**src/rtl/sequence_generator.sv**
```systemverilog
// sequence_generator: serial pattern transmitter feeding the one-bit `w`
// input of the Mealy sequence detectors. Latches an N-bit pattern on
// `start` and shifts it out MSB-first, repeated `reps` times with `gap`
// zero bits between repetitions.
//
// The state register advances on the accepting edge; the registered
// outputs for a state appear on the following edge. A transfer therefore
// shows one all-zero cycle after acceptance, then the bit stream, then a
// single `done` cycle.

module sequence_generator #(
    parameter int unsigned N = 4
) (
    input  logic         clk,
    input  logic         reset_n,
    input  logic         start,
    input  logic [N-1:0] pattern,
    input  logic [3:0]   reps,
    input  logic [1:0]   gap,
    input  logic         abort,
    output logic         w,
    output logic         w_valid,
    output logic         busy,
    output logic         done
);

    localparam int unsigned BIT_W = (N > 2) ? $clog2(N) : 1;
    localparam int unsigned REP_W = 4;
    localparam int unsigned GAP_W = 2;

    localparam logic [BIT_W-1:0] BIT_LAST = BIT_W'(N - 1);

    typedef enum logic [1:0] {
        IDLE = 2'd0,
        SEND = 2'd1,
        GAP  = 2'd2,
        DONE = 2'd3
    } state_t;

    state_t             state;
    logic [N-1:0]       sreg;
    logic [N-1:0]       pat_q;
    logic [REP_W-1:0]   reps_q;
    logic [GAP_W-1:0]   gap_q;
    logic [BIT_W-1:0]   bit_cnt;
    logic [REP_W-1:0]   rep_cnt;
    logic [GAP_W-1:0]   gap_cnt;

    // Transfer FSM with shift register, counters and registered outputs.
    always_ff @(posedge clk or negedge reset_n) begin
        if (!reset_n) begin
            state   <= IDLE;
            sreg    <= '0;
            pat_q   <= '0;
            reps_q  <= '0;
            gap_q   <= '0;
            bit_cnt <= '0;
            rep_cnt <= '0;
            gap_cnt <= '0;
            w       <= 1'b0;
            w_valid <= 1'b0;
            busy    <= 1'b0;
            done    <= 1'b0;
        end else begin
            w       <= 1'b0;
            w_valid <= 1'b0;
            busy    <= 1'b0;
            done    <= 1'b0;

            case (state)
                IDLE: begin
                    if (start && !abort) begin
                        pat_q   <= pattern;
                        sreg    <= pattern;
                        reps_q  <= reps;
                        gap_q   <= gap;
                        bit_cnt <= '0;
                        rep_cnt <= '0;
                        gap_cnt <= '0;
                        state   <= (reps == '0) ? DONE : SEND;
                    end
                end

                SEND: begin
                    if (abort) begin
                        state <= IDLE;
                    end else begin
                        w       <= sreg[N-1];
                        w_valid <= 1'b1;
                        busy    <= 1'b1;
                        sreg    <= {sreg[N-2:0], 1'b0};
                        if (bit_cnt == BIT_LAST) begin
                            bit_cnt <= '0;
                            rep_cnt <= rep_cnt + REP_W'(1);
                            if (rep_cnt == reps_q - REP_W'(1)) begin
                                state <= DONE;
                            end else if (gap_q != '0) begin
                                gap_cnt <= '0;
                                state   <= GAP;
                            end else begin
                                // Back-to-back repetition: next MSB follows with no bubble.
                                sreg <= pat_q;
                            end
                        end else begin
                            bit_cnt <= bit_cnt + BIT_W'(1);
                        end
                    end
                end

                GAP: begin
                    if (abort) begin
                        state <= IDLE;
                    end else begin
                        busy <= 1'b1;
                        if (gap_cnt == gap_q - GAP_W'(1)) begin
                            sreg  <= pat_q;
                            state <= SEND;
                        end else begin
                            gap_cnt <= gap_cnt + GAP_W'(1);
                        end
                    end
                end

                DONE: begin
                    done  <= 1'b1;
                    state <= IDLE;
                end

                default: begin
                    state <= IDLE;
                end
            endcase
        end
    end

endmodule
```
**config.mk**
```make
export PLATFORM = asap7
export DESIGN_NAME = sequence_generator
export DESIGN_NICKNAME = d
export VERILOG_FILES = /design/src/rtl/sequence_generator.sv
export SDC_FILE = /design/constraint.sdc
export NUM_CORES = 1
export LEC_CHECK = 0
export BUFFER_PORTS_ARGS = -buffer_cell BUFx2_ASAP7_75t_R
export CORE_ASPECT_RATIO = 0.8
export CORE_MARGIN = 1
export CORE_UTILIZATION = 64
export CORNER = TC
export DETAILED_ROUTE_END_ITERATION = 8
export GPL_TIMING_DRIVEN = 0
export HOLD_SLACK_MARGIN = 5.0
export PLACE_DENSITY = 0.87
export SETUP_SLACK_MARGIN = 50.0
export SYNTH_ARGS = -nofsm -noshare
export SYNTH_HDL_FRONTEND = slang
export SYNTH_SLANG_ARGS = --single-unit
```
**constraint.sdc**
```tcl
# times in ps, capacitances in fF
create_clock -name clk -period 390 [get_ports clk]
set_input_delay 39 -clock clk [delete_from_list [all_inputs] [get_ports clk]]
set_output_delay 39 -clock clk [all_outputs]
set_load 1 [all_outputs]
```
# == After elaboration in Yosys (flattened, before gate mapping) ==
# Index checks and enable logic that the tools add are counted.
# Widths: inputs -> output; s select.
# word_totals
inputBits,14
out_inout_bits,4
word_cells,86
reg_bits,28
# classes
eq_ne,17
add_sub_neg,5
n_reduce_logical,14
n_mux,38
# ops
operator,n
$mux 4,10
$mux 2,17
$ne 2x2->1 const B,8
$pmux 4 s3,1
$pmux 2 s4,1
$pmux 4 s2,1
$reduce_and 4->1,2
$reduce_and 8->1,1
$eq 2x2->1 const B,3
$mux 1,6
$ne 3x3->1 const B,2
$pmux 2 s3,1
$reduce_and 5->1,1
$add 2x1->2 const B,2
$add 4x1->4 const B,1
$eq 4x4->1,1
$logic_not 4->1,1
$ne 4x4->1 const B,1
$pmux 2 s2,1
$reduce_bool 2->1,2
$sub 4x1->4 const B,1
$reduce_and 3->1,1
$reduce_bool 3->1,1
$eq 2x1->1 const B,1
other kinds (7),7

# == Logic depth before layout (Yosys ltp) ==
# Gate-level depths: netlist of the first run.
# depth
depth_word,6
ltp_mapped,7
ltp_nobuf,5

# == Worst setup path after synthesis of the first run ==
# OpenSTA, ideal clock, no wires.
# synth_timing
path_kind,reg-to-reg
start,register rep_cnt[1]
end,register sreg[1]
stages_incl_launch_ff,6
setup_slack_ps,130.9
n_path_buf,0
arrival_time_ps,240.2
setup_time_ps,19.0
t_required_ps,371.0
path_cell_list,DFFASRHQNx1 -> XOR2x2 -> OR3x2 -> AOI211x1 -> OA211x2 -> OA31x2
# synth_between
elab_chain_len,5
# synth_lines
item,line_no,text
start: declaration,46,logic [REP_W-1:0] rep_cnt;
start signal: assignment,94,rep_cnt <= rep_cnt + REP_W'(1);
$eq 4x4->1,95,if (rep_cnt == reps_q - REP_W'(1)) begin
$mux 4,95,
$mux 4,92,if (bit_cnt == BIT_LAST) begin
$mux 4,85,if (abort) begin
$pmux 4 s3,70,case (state)
end signal: assignment,74,sreg <= pattern;
end signal: assignment,91,"sreg <= {sreg[N-2:0], 1'b0};"
end signal: assignment,102,sreg <= pat_q;
end: declaration,41,logic [N-1:0] sreg;
# No other way between the ends. The select of a mux whose other input is x is not followed.
# A chain may end at the register's enable or synchronous reset.

# == Worst setup path in the final report of the first run ==
# Same ends and word-level chain as after synthesis.

==> impl_metrics.tcl, run 1 <==
set metrics [dict create \
    multi_input_area_um2 13.6 \
    place.gp.congestion 0.528 \
    fp.coreArea_um2 37.9 \
    place_worst_setup_slack_ps 114 \
    finalMaxSlewViolations 0 \
    setup_violations 0 \
    cts_root_buffer "BUFx2" \
    rsz0062_at_grt "no" \
    cp_max_fo 6 \
    cts_tree "done" \
    synth_area_um2 25.7 \
    yosysSeqAreaShare 0.413 \
    synth_comb_area_leader "compound AO/OA/AOI/OAI gates" \
    synth_ff_type "DFFASRHQNx1" \
    powerDensity_mw_per_mm2 15800 \
    die_width_um 9.09 \
    fin_crit_sh 0.734 \
    grt_pass1_wl_um 747 \
    reg2reg_slack_ps 104 \
    wire_per_inst_um 1.65 \
    cts.clk_slew.worst_paths_ps 45 \
    finClkSkew_ps 6.38 \
    dp.cells 262 \
    synthArstFlopShare 1.00 \
    track_usage 0.0854 \
    syn_avg_cell_area_um2 0.144 \
    max_freq_ghz 3.49 \
    run_status "finished clean" \
    holdCritPathClass "input port to async pin" \
    tns_ps 0 \
    start_kind "flop" \
    drc 0 \
    portBuffers 17 \
    critPathArrivalTime_ps 322 \
    synth_area_leaders "DFFASRHQNx1 (41%), AO21x1 (6.1%), NAND2x1 (5.8%), NOR2x1 (4.1%), OA211x2 (4.1%)" \
    cp.depth 5 \
    start_util 0.678 \
    cpPeakStageDelay_ps 83 \
    register_area_um2 10.6 \
    htreeDepth 1 \
    maxCapViolations 0 \
    ys_warn_count 1 \
    rr_endpoint "sreg[1]" \
    chipHeight_um 7.67 \
    finalHoldViolations 0 \
    rr_worst_depth 5 \
    grt_pass1_vias 1680 \
    instances_no_fill 273 \
    dp_hpwl_um 351 \
    synth_cell_types 34 \
    drtAntennaViolNets 0 \
    ir_worst_vdd_mv 4.78 \
    crit_required_ps 425 \
    grt_max_degree 29 \
    synth_xor_area_frac 0.0442 \
    insertion_delay_ps 52 \
    tightest_slew_ps 123 \
    p_leak_nw 18.9 \
    nNetsFinal 249 \
    ioPinCount 18 \
    synth_seq_cells 28 \
    cp-end-kind "flop" \
    startpoint "rep_cnt[1]" \
    yosys.area.top_type "DFFASRHQNx1" \
    final_common_cell "BUFx2" \
    slew_headroom 0.615 \
    layout-drive-gt1-share 0.343 \
    synth_top_area_share 0.413 \
    numCtsBuffers 3 \
    rows 20 \
    cts_buffer_depth 2 \
    crit_type "flop to flop" \
    syn_to_final_growth_pct 17.1 \
    drt-m2-wl_um 154 \
    final_cell_mix "BUFx2 (30), DFFASRHQNx1 (28), TIEHIx1 (28)" \
    synth_simple_gate_area_frac 0.236 \
    n_fill_cell 190 \
    setup_ws_ps 104 \
    crit_path_top_delay_cell "DFFASRHQNx1" \
    synth-compound-area-share 0.249 \
    syn_inst 178 \
    wl_m4_um 59 \
    grt_overflow_total 0 \
    drtIter0Drc 23 \
    drtPass1Iterations 3 \
    path_buf_inv 0 \
    final_core_util 0.794 \
    viasPerCell 6.62 \
    clock_sinks 28 \
    wl_m3_um 225 \
    setup.worst_path.end "sreg[1]" \
    routed_wl_um 450 \
    crit_chain "XOR2x2 > OR3x2 > AOI211x1 > OA211x2 > OA31x2" \
    crit_family "compound AO/OA/AOI/OAI gates" \
    vias 1808 \
    synthAdderAreaFrac 0 \
    die_area_um2 69.7 \
    diodes 0 \
    fin_crit_ps 286 \
    reg2reg_from "rep_cnt[1]" \
]
-- through the flow --
step	hold slack, ps	power (W)	area [um2]
2_1_floorplan	17.8	0.000408	26.9
3_3_place_gp	57.7	0.000436	29.3
3_5_place_dp	58.6	0.000443	29.3
4_1_cts	14.6	0.000474	30.1
5_1_grt	12.7	0.000491	30.1
6_report	11.3	0.000475	30.1
-- power breakdown --
part / switching, W / leakage, nW / internal (W) / total (W)
Combinational: 0.000135 / 14.0 / 0.000136 / 0.000271
Sequential: 0.0000391 / 4.70 / 0.000133 / 0.000173
Clock: 0.0000232 / 0.205 / 0.00000809 / 0.0000313
Total: 0.000197 / 18.9 / 0.000277 / 0.000475
-- per-layer routing --
metal | part of all wire | global-route usage
M6 | 0 | 0
M7 | 0 | 0
M4 | 0.13 | 0.0300
M2 | 0.34 | 0.197
M3 | 0.50 | 0.173
M5 | 0.024 | 0.0195
-- flip-flops by register name (all words and copies together), names as in the netlist --
signal / count
busy: 1
state: 2
bit_cnt: 2
sreg: 4
gap_cnt: 2
done: 1
pat_q: 4
gap_q: 2
w: 1
rep_cnt: 4
w_valid: 1
reps_q: 4
-- synth_stat cells (3+ instances only) --
master and count:
BUFx4f 3, XOR2x2 3, NAND2x1 17, OA211x2 9, AND3x1 8, INVx1 17, DFFASRHQNx1 28, AO21x1 18
OR3x1 7, OA21x2 7, NOR2x1 12, AO211x2 3, OA31x2 3, AND2x2 9, NAND3x1 3, XNOR2x2 3
-- how the worst min path moves through the flow --
stage / to / from / slack, ps / cells after the start
after floorplan: bit_cnt[0] / reset_n / 18 / 0
final: pat_q[1] / reset_n / 11 / 2
after global placement: sreg[0] / sreg[0] / 58 / 1
after CTS: pat_q[1] / reset_n / 15 / 2
after global routing: gap_q[0] / gap[0] / 13 / 3
after detailed placement: sreg[0] / sreg[0] / 59 / 1
-- area by class of cell --
class | count | share of cell area
Multi-Input combinational cell | 124 | 0.452
Sequential cell | 28 | 0.353
Timing Repair Buffer | 25 | 0.0605
Tie cell | 28 | 0.0407
Tap cell | 40 | 0.0387
Inverter | 19 | 0.0286
Buffer | 6 | 0.0194
Clock buffer | 3 | 0.00726
-- what timing repair did --
item | 4_1_cts | 5_1_grt
endpoints found under the setup margin | 0 | 0
resized for setup | 0 | 0
hold endpoints to repair | 35 | 0
hold buffers | 8 | 0
setup buffers | 0 | 0
-- cell families after synthesis --
family | after synthesis
xor gates and xnor gates | 7
buffers and inverters | 25
other | 1
DFF | 28
and+or+nand+nor | 65
AOI/OAI and AO/OA | 52
Note: power is estimated with default switching activity, not from simulation.
==> run 2: changes to the inputs <==
CORE_UTILIZATION = 53   (was 64)
PLACE_DENSITY = 0.77   (was 0.87)
clock period = 230 ps   (was 390 ps; I/O delays follow)
==> run 2 against run 1 <==
  * Flip-flop and latch count unchanged
  * First-iteration DRC count decreased by 13%
  * Final cell count grew 14%
  * Count of clock-buffer cells in the layout up 1
  * Register-to-register slack got worse by 140 ps
  * Critical path type unchanged
  * The run now ends with negative setup slack unresolved
  * Core utilization fell by 3.2 points
==> impl_metrics.tcl, run 2 (synthesis results as in run 1) <==
set metrics [dict create \
    crit_type "flop to flop" \
    violations "negative setup slack" \
    track_usage 0.0835 \
    total_power_w 0.000965 \
    rsz0062_at_grt "yes" \
    diodes 0 \
    grt_pass1_vias 1880 \
    crit_required_ps 269 \
    htreeDepth 1 \
    setup.worst_path.end "sreg[2]" \
    multi_input_area_um2 14.4 \
    grt_max_degree 29 \
    rr_worst_depth 5 \
    place_worst_setup_slack_ps -38.4 \
    final_common_cell "BUFx2" \
    wl_m4_um 58 \
    reg2reg_slack_ps -37 \
    layout-drive-gt1-share 0.457 \
    drc 0 \
    routed_wl_um 528 \
    crit_chain "XOR2x2 > OR3x2 > AOI211x1 > OA211x2 > OA31x2" \
    critPathArrivalTime_ps 306 \
    portBuffers 17 \
    rows 22 \
    rr_endpoint "sreg[2]" \
    grt_pass1_wl_um 869 \
    cts_buffer_depth 2 \
    finalHoldViolations 0 \
    viasPerCell 6.46 \
    slew_headroom 0.614 \
    start_util 0.561 \
    drtAntennaViolNets 0 \
    cts_tree "done" \
    maxCapViolations 0 \
    wire_per_inst_um 1.70 \
    setup_violations 14 \
    register_area_um2 10.6 \
    drt-m2-wl_um 189 \
    die_width_um 9.79 \
    run_status "finished, violations left" \
    reg2reg_from "reps_q[1]" \
    grt_overflow_total 0 \
    chipHeight_um 8.23 \
    crit_path_top_delay_cell "DFFASRHQNx1" \
    clock_sinks 28 \
    finClkSkew_ps 5.31 \
    setup_ws_ps -36.6 \
    cp_max_fo 6 \
    start_kind "flop" \
    instances_no_fill 311 \
    n_fill_cell 206 \
    tightest_slew_ps 124 \
    drtPass1Iterations 2 \
    die_area_um2 80.6 \
    wl_m3_um 267 \
    dp_hpwl_um 366 \
    holdCritPathClass "input port to async pin" \
    powerDensity_mw_per_mm2 27600 \
    max_freq_ghz 3.75 \
    cpPeakStageDelay_ps 79 \
    final_core_util 0.763 \
    drtIter0Drc 20 \
    cts_root_buffer "BUFx2" \
    fp.coreArea_um2 45.9 \
    vias 2010 \
    finalMaxSlewViolations 0 \
    fin_crit_sh 1.16 \
    cp-end-kind "flop" \
    startpoint "reps_q[1]" \
    dp.cells 266 \
    ioPinCount 18 \
    fin_crit_ps 267 \
    p_leak_nw 26.4 \
    nNetsFinal 282 \
    numCtsBuffers 3 \
    insertion_delay_ps 53 \
    syn_to_final_growth_pct 36.0 \
    place.gp.congestion 0.537 \
    final_cell_mix "BUFx2 (41), DFFASRHQNx1 (28), TIEHIx1 (28)" \
    ir_worst_vdd_mv 10.4 \
    cts.clk_slew.worst_paths_ps 47 \
]
[run 2: cell types whose count changed in the layout (fill, tap and decap cells not counted), moves of 5 or more]
cell | previous run | this run
BUFx2 | 30 | 41
BUFx3 | 1 | 11
AND2x2 | 9 | 4
AND2x4 | 0 | 5
BUFx6f | 0 | 10
[run 2: layout make-up]
type                       instances  area share
buffer                             6      0.0308
clock buffer                       4      0.0113
inverter                          19      0.0254
multi-input combinational        124       0.411
sequential                        28       0.303
tap                               44      0.0367
tie                               28      0.0350
timing repair buffer              58       0.146
[run 2: timing repair]
action	4_1_cts	5_1_grt
setup endpoints to repair	27	27
setup buffers	11	7
gates cloned	2	1
resized for setup	17	4
hold buffers	20	0
pin swaps	10	11
hold endpoints to repair	40	0
[run 2: stage by stage]
| step | instance area (um2) | hold WS (ps) | setup TNS (ps) |
|---|---|---|---|
| final | 35.0 | 12.7 | -327 |
| after global routing | 35.0 | 13.3 | -433 |
| after CTS | 34.0 | 12.9 | -346 |
| after detailed placement | 30.1 | 47.8 | -296 |
| after global placement | 30.1 | 46.6 | -280 |
| after floorplan | 27.6 | 1.84 | -182 |
[run 2: how the worst min path moves through the flow]
stage                     slack (ps)  startpoint         end  cells past startpoint
after floorplan                    2     reset_n  bit_cnt[0]                      0
after global placement            47     reps[0]   reps_q[0]                      3
after detailed placement          48     reps[0]   reps_q[0]                      3
after CTS                         13       abort     w_valid                      4
after global routing              13      gap[0]    gap_q[0]                      4
final                             13     reset_n  gap_cnt[0]                      3
[run 2: power by group]
group	total (W)	switching (W)	leakage, nW	internal [W]
Sequential	0.000289	0.0000628	4.70	0.000226
Clock	0.0000706	0.0000425	0.443	0.0000282
Combinational	0.000605	0.000271	21.3	0.000334
Total	0.000965	0.000377	26.4	0.000588
[run 2: routing by layer]
layer,part of all wire,up-vias,GRT usage
M1,-,761,-
M2,0.36,1096,0.193
M3,0.51,143,0.171
M4,0.11,10,0.0224
M5,0.023,0,0.0204
M6,0,0,0
M7,0,-,0
[run 2: critical path: cells and delay by family (launching register included)]
kind                      cells  cell delay (ps)
and+or+nand+nor               1               36
AOI/OAI and AO/OA             3              101
xor gates and xnor gates      1               37
DFF                           1               79
==> run 3: changes to the inputs <==
GPL_TIMING_DRIVEN = 1   (was 0)
REMOVE_ABC_BUFFERS = 1   (was not set)
clock period = 225 ps   (was 230 ps; I/O delays follow)
==> run 3 against run 2 <==
  * The run still ends with negative setup slack unresolved
  * First-iteration DRC count increased by 110%
  * Sequential share of layout area decreased by 1.6 points
  * Final area increased by 5.5%
  * Routed wire length increased by 13%
  * Critical path depth unchanged
  * Setup slack got worse by 4.3 ps
  * Combinational power increased by 16%
  * Fmax increased by 0.26%
  * Global-route usage increased by 1.0 points
  * Flip-flop and latch count unchanged
  * Register-to-register slack got worse by 4 ps
  * Die area unchanged
  * Largest cell class unchanged
  * Highest routed layer unchanged
==> impl_metrics.tcl, run 3 (synthesis results as in run 1) <==
set metrics [dict create \
    final_area_um2 36.9 \
    cp_max_fo 6 \
    ir_worst_vdd_mv 10.3 \
    insertion_delay_ps 52 \
    ioPinCount 18 \
    drtIter0Drc 43 \
    place.gp.congestion 0.557 \
    nNetsFinal 312 \
    dp_hpwl_um 410 \
    grt_pass1_vias 1988 \
    cts.clk_slew.worst_paths_ps 46 \
    n_fill_cell 194 \
    rsz0062_at_grt "yes" \
    fp.coreArea_um2 45.9 \
    cts_root_buffer "BUFx2" \
    max_freq_ghz 3.76 \
    dp.cells 303 \
    drtAntennaViolNets 0 \
    slew_headroom 0.603 \
    grt_overflow_total 0 \
    rr_worst_depth 5 \
    die_area_um2 80.6 \
    multi_input_area_um2 14.2 \
    viasPerCell 6.37 \
    cts_tree "done" \
    place_area_um2 32.7 \
    cp-end-kind "flop" \
    maxCapViolations 0 \
    p_leak_nw 29.6 \
    routed_wl_um 599 \
    diodes 0 \
    fin_crit_ps 266 \
    powerDensity_mw_per_mm2 28400 \
    rows 22 \
    numCtsBuffers 3 \
    start_kind "flop" \
    syn_to_final_growth_pct 43.5 \
    track_usage 0.0940 \
    chipHeight_um 8.23 \
    violations "negative setup slack" \
    layout-drive-gt1-share 0.503 \
    final_common_cell "BUFx3" \
    final_cell_mix "BUFx3 (42), BUFx2 (40), DFFASRHQNx1 (28), TIEHIx1 (28), AO21x1 (18)" \
    setup_violations 17 \
    holdCritPathClass "input port to async pin" \
    vias 2165 \
    wire_per_inst_um 1.76 \
    die_width_um 9.79 \
    grt_max_degree 29 \
    cts_buffer_depth 2 \
    htreeDepth 1 \
    run_status "finished, violations left" \
    fin_crit_sh 1.18 \
    finClkSkew_ps 4.82 \
    instances_no_fill 340 \
    setup_ws_ps -41.0 \
    grt_pass1_wl_um 964 \
    drc 0 \
    portBuffers 17 \
    register_area_um2 10.6 \
    critPathArrivalTime_ps 304 \
    crit_required_ps 263 \
    crit_type "flop to flop" \
    finalMaxSlewViolations 0 \
    clock_sinks 28 \
    finalHoldViolations 0 \
    drtPass1Iterations 4 \
    start_util 0.561 \
    tightest_slew_ps 127 \
]
run 3: cell types whose count changed in the layout (fill, tap and decap cells not counted), sizes merged:
| cell | delta |
|---|---|
| AND3 | +1 |
| BUF | +28 |
run 3: worst paths after layout:
| check | from | end | slack [ps] |
|---|---|---|---|
| setup reg to reg | reps_q[1] | sreg[2] | -41 |
| hold / removal | reset_n | pat_q[2] | 14 |
| max in group asynchronous | reset_n | w_valid | 179 |
| hold reg to reg | sreg[0] | sreg[0] | 59 |
| min in group clk | gap[0] | gap_q[0] | 16 |
| setup / recovery | reps_q[1] | sreg[2] | -41 |
run 3: timing repair:
item / CTS / global route
setup buffers: 9 / 4
cloned: 1 / 0
hold buffers: 20 / 0
resized for setup: 19 / 4
pin swaps: 28 / 11
endpoints found under the hold margin: 40 / 0
endpoints found under the setup margin: 27 / 27
run 3: final cells by class:
class                      instances  area share
sequential                        28       0.288
clock buffer                       3     0.00593
multi-input combinational        125       0.386
tap                               44      0.0348
inverter                          19      0.0245
timing repair buffer              93       0.228
tie                               28      0.0332
run 3: report_power, final:
part           switching [W]  total [W]  internal (W)
sequential         0.0000560   0.000287      0.000231
clock              0.0000425  0.0000565     0.0000141
combinational       0.000310   0.000703      0.000393
run 3: per-stage QoR:
step	utilization	hold slack [ps]	total power [W]	TNS (ps)	setup slack, ps
finish	0.805	14.5	0.00105	-346	-41.0
global placement	0.713	46.3	0.000868	-324	-30.9
global route	0.805	15.7	0.00107	-445	-46.2
detailed placement	0.713	47.5	0.000885	-416	-37.6
floorplan	-	1.34	0.000689	-619	-66.7
CTS	0.791	15.5	0.00101	-325	-40.5
run 3: worst max-delay path, cell delays in order (launching register included):
cell         delay, ps
DFFASRHQNx1         76
XOR2x2              35
OR3x2               38
AOI211x1            35
OA211x2             40
OA31x2              27
run 3: metal layers:
layer  track usage  wire (um)
M5          0.0139          8
M3           0.207        317
M6               0          0
M2           0.208        215
M7               0          0
M4          0.0258         58
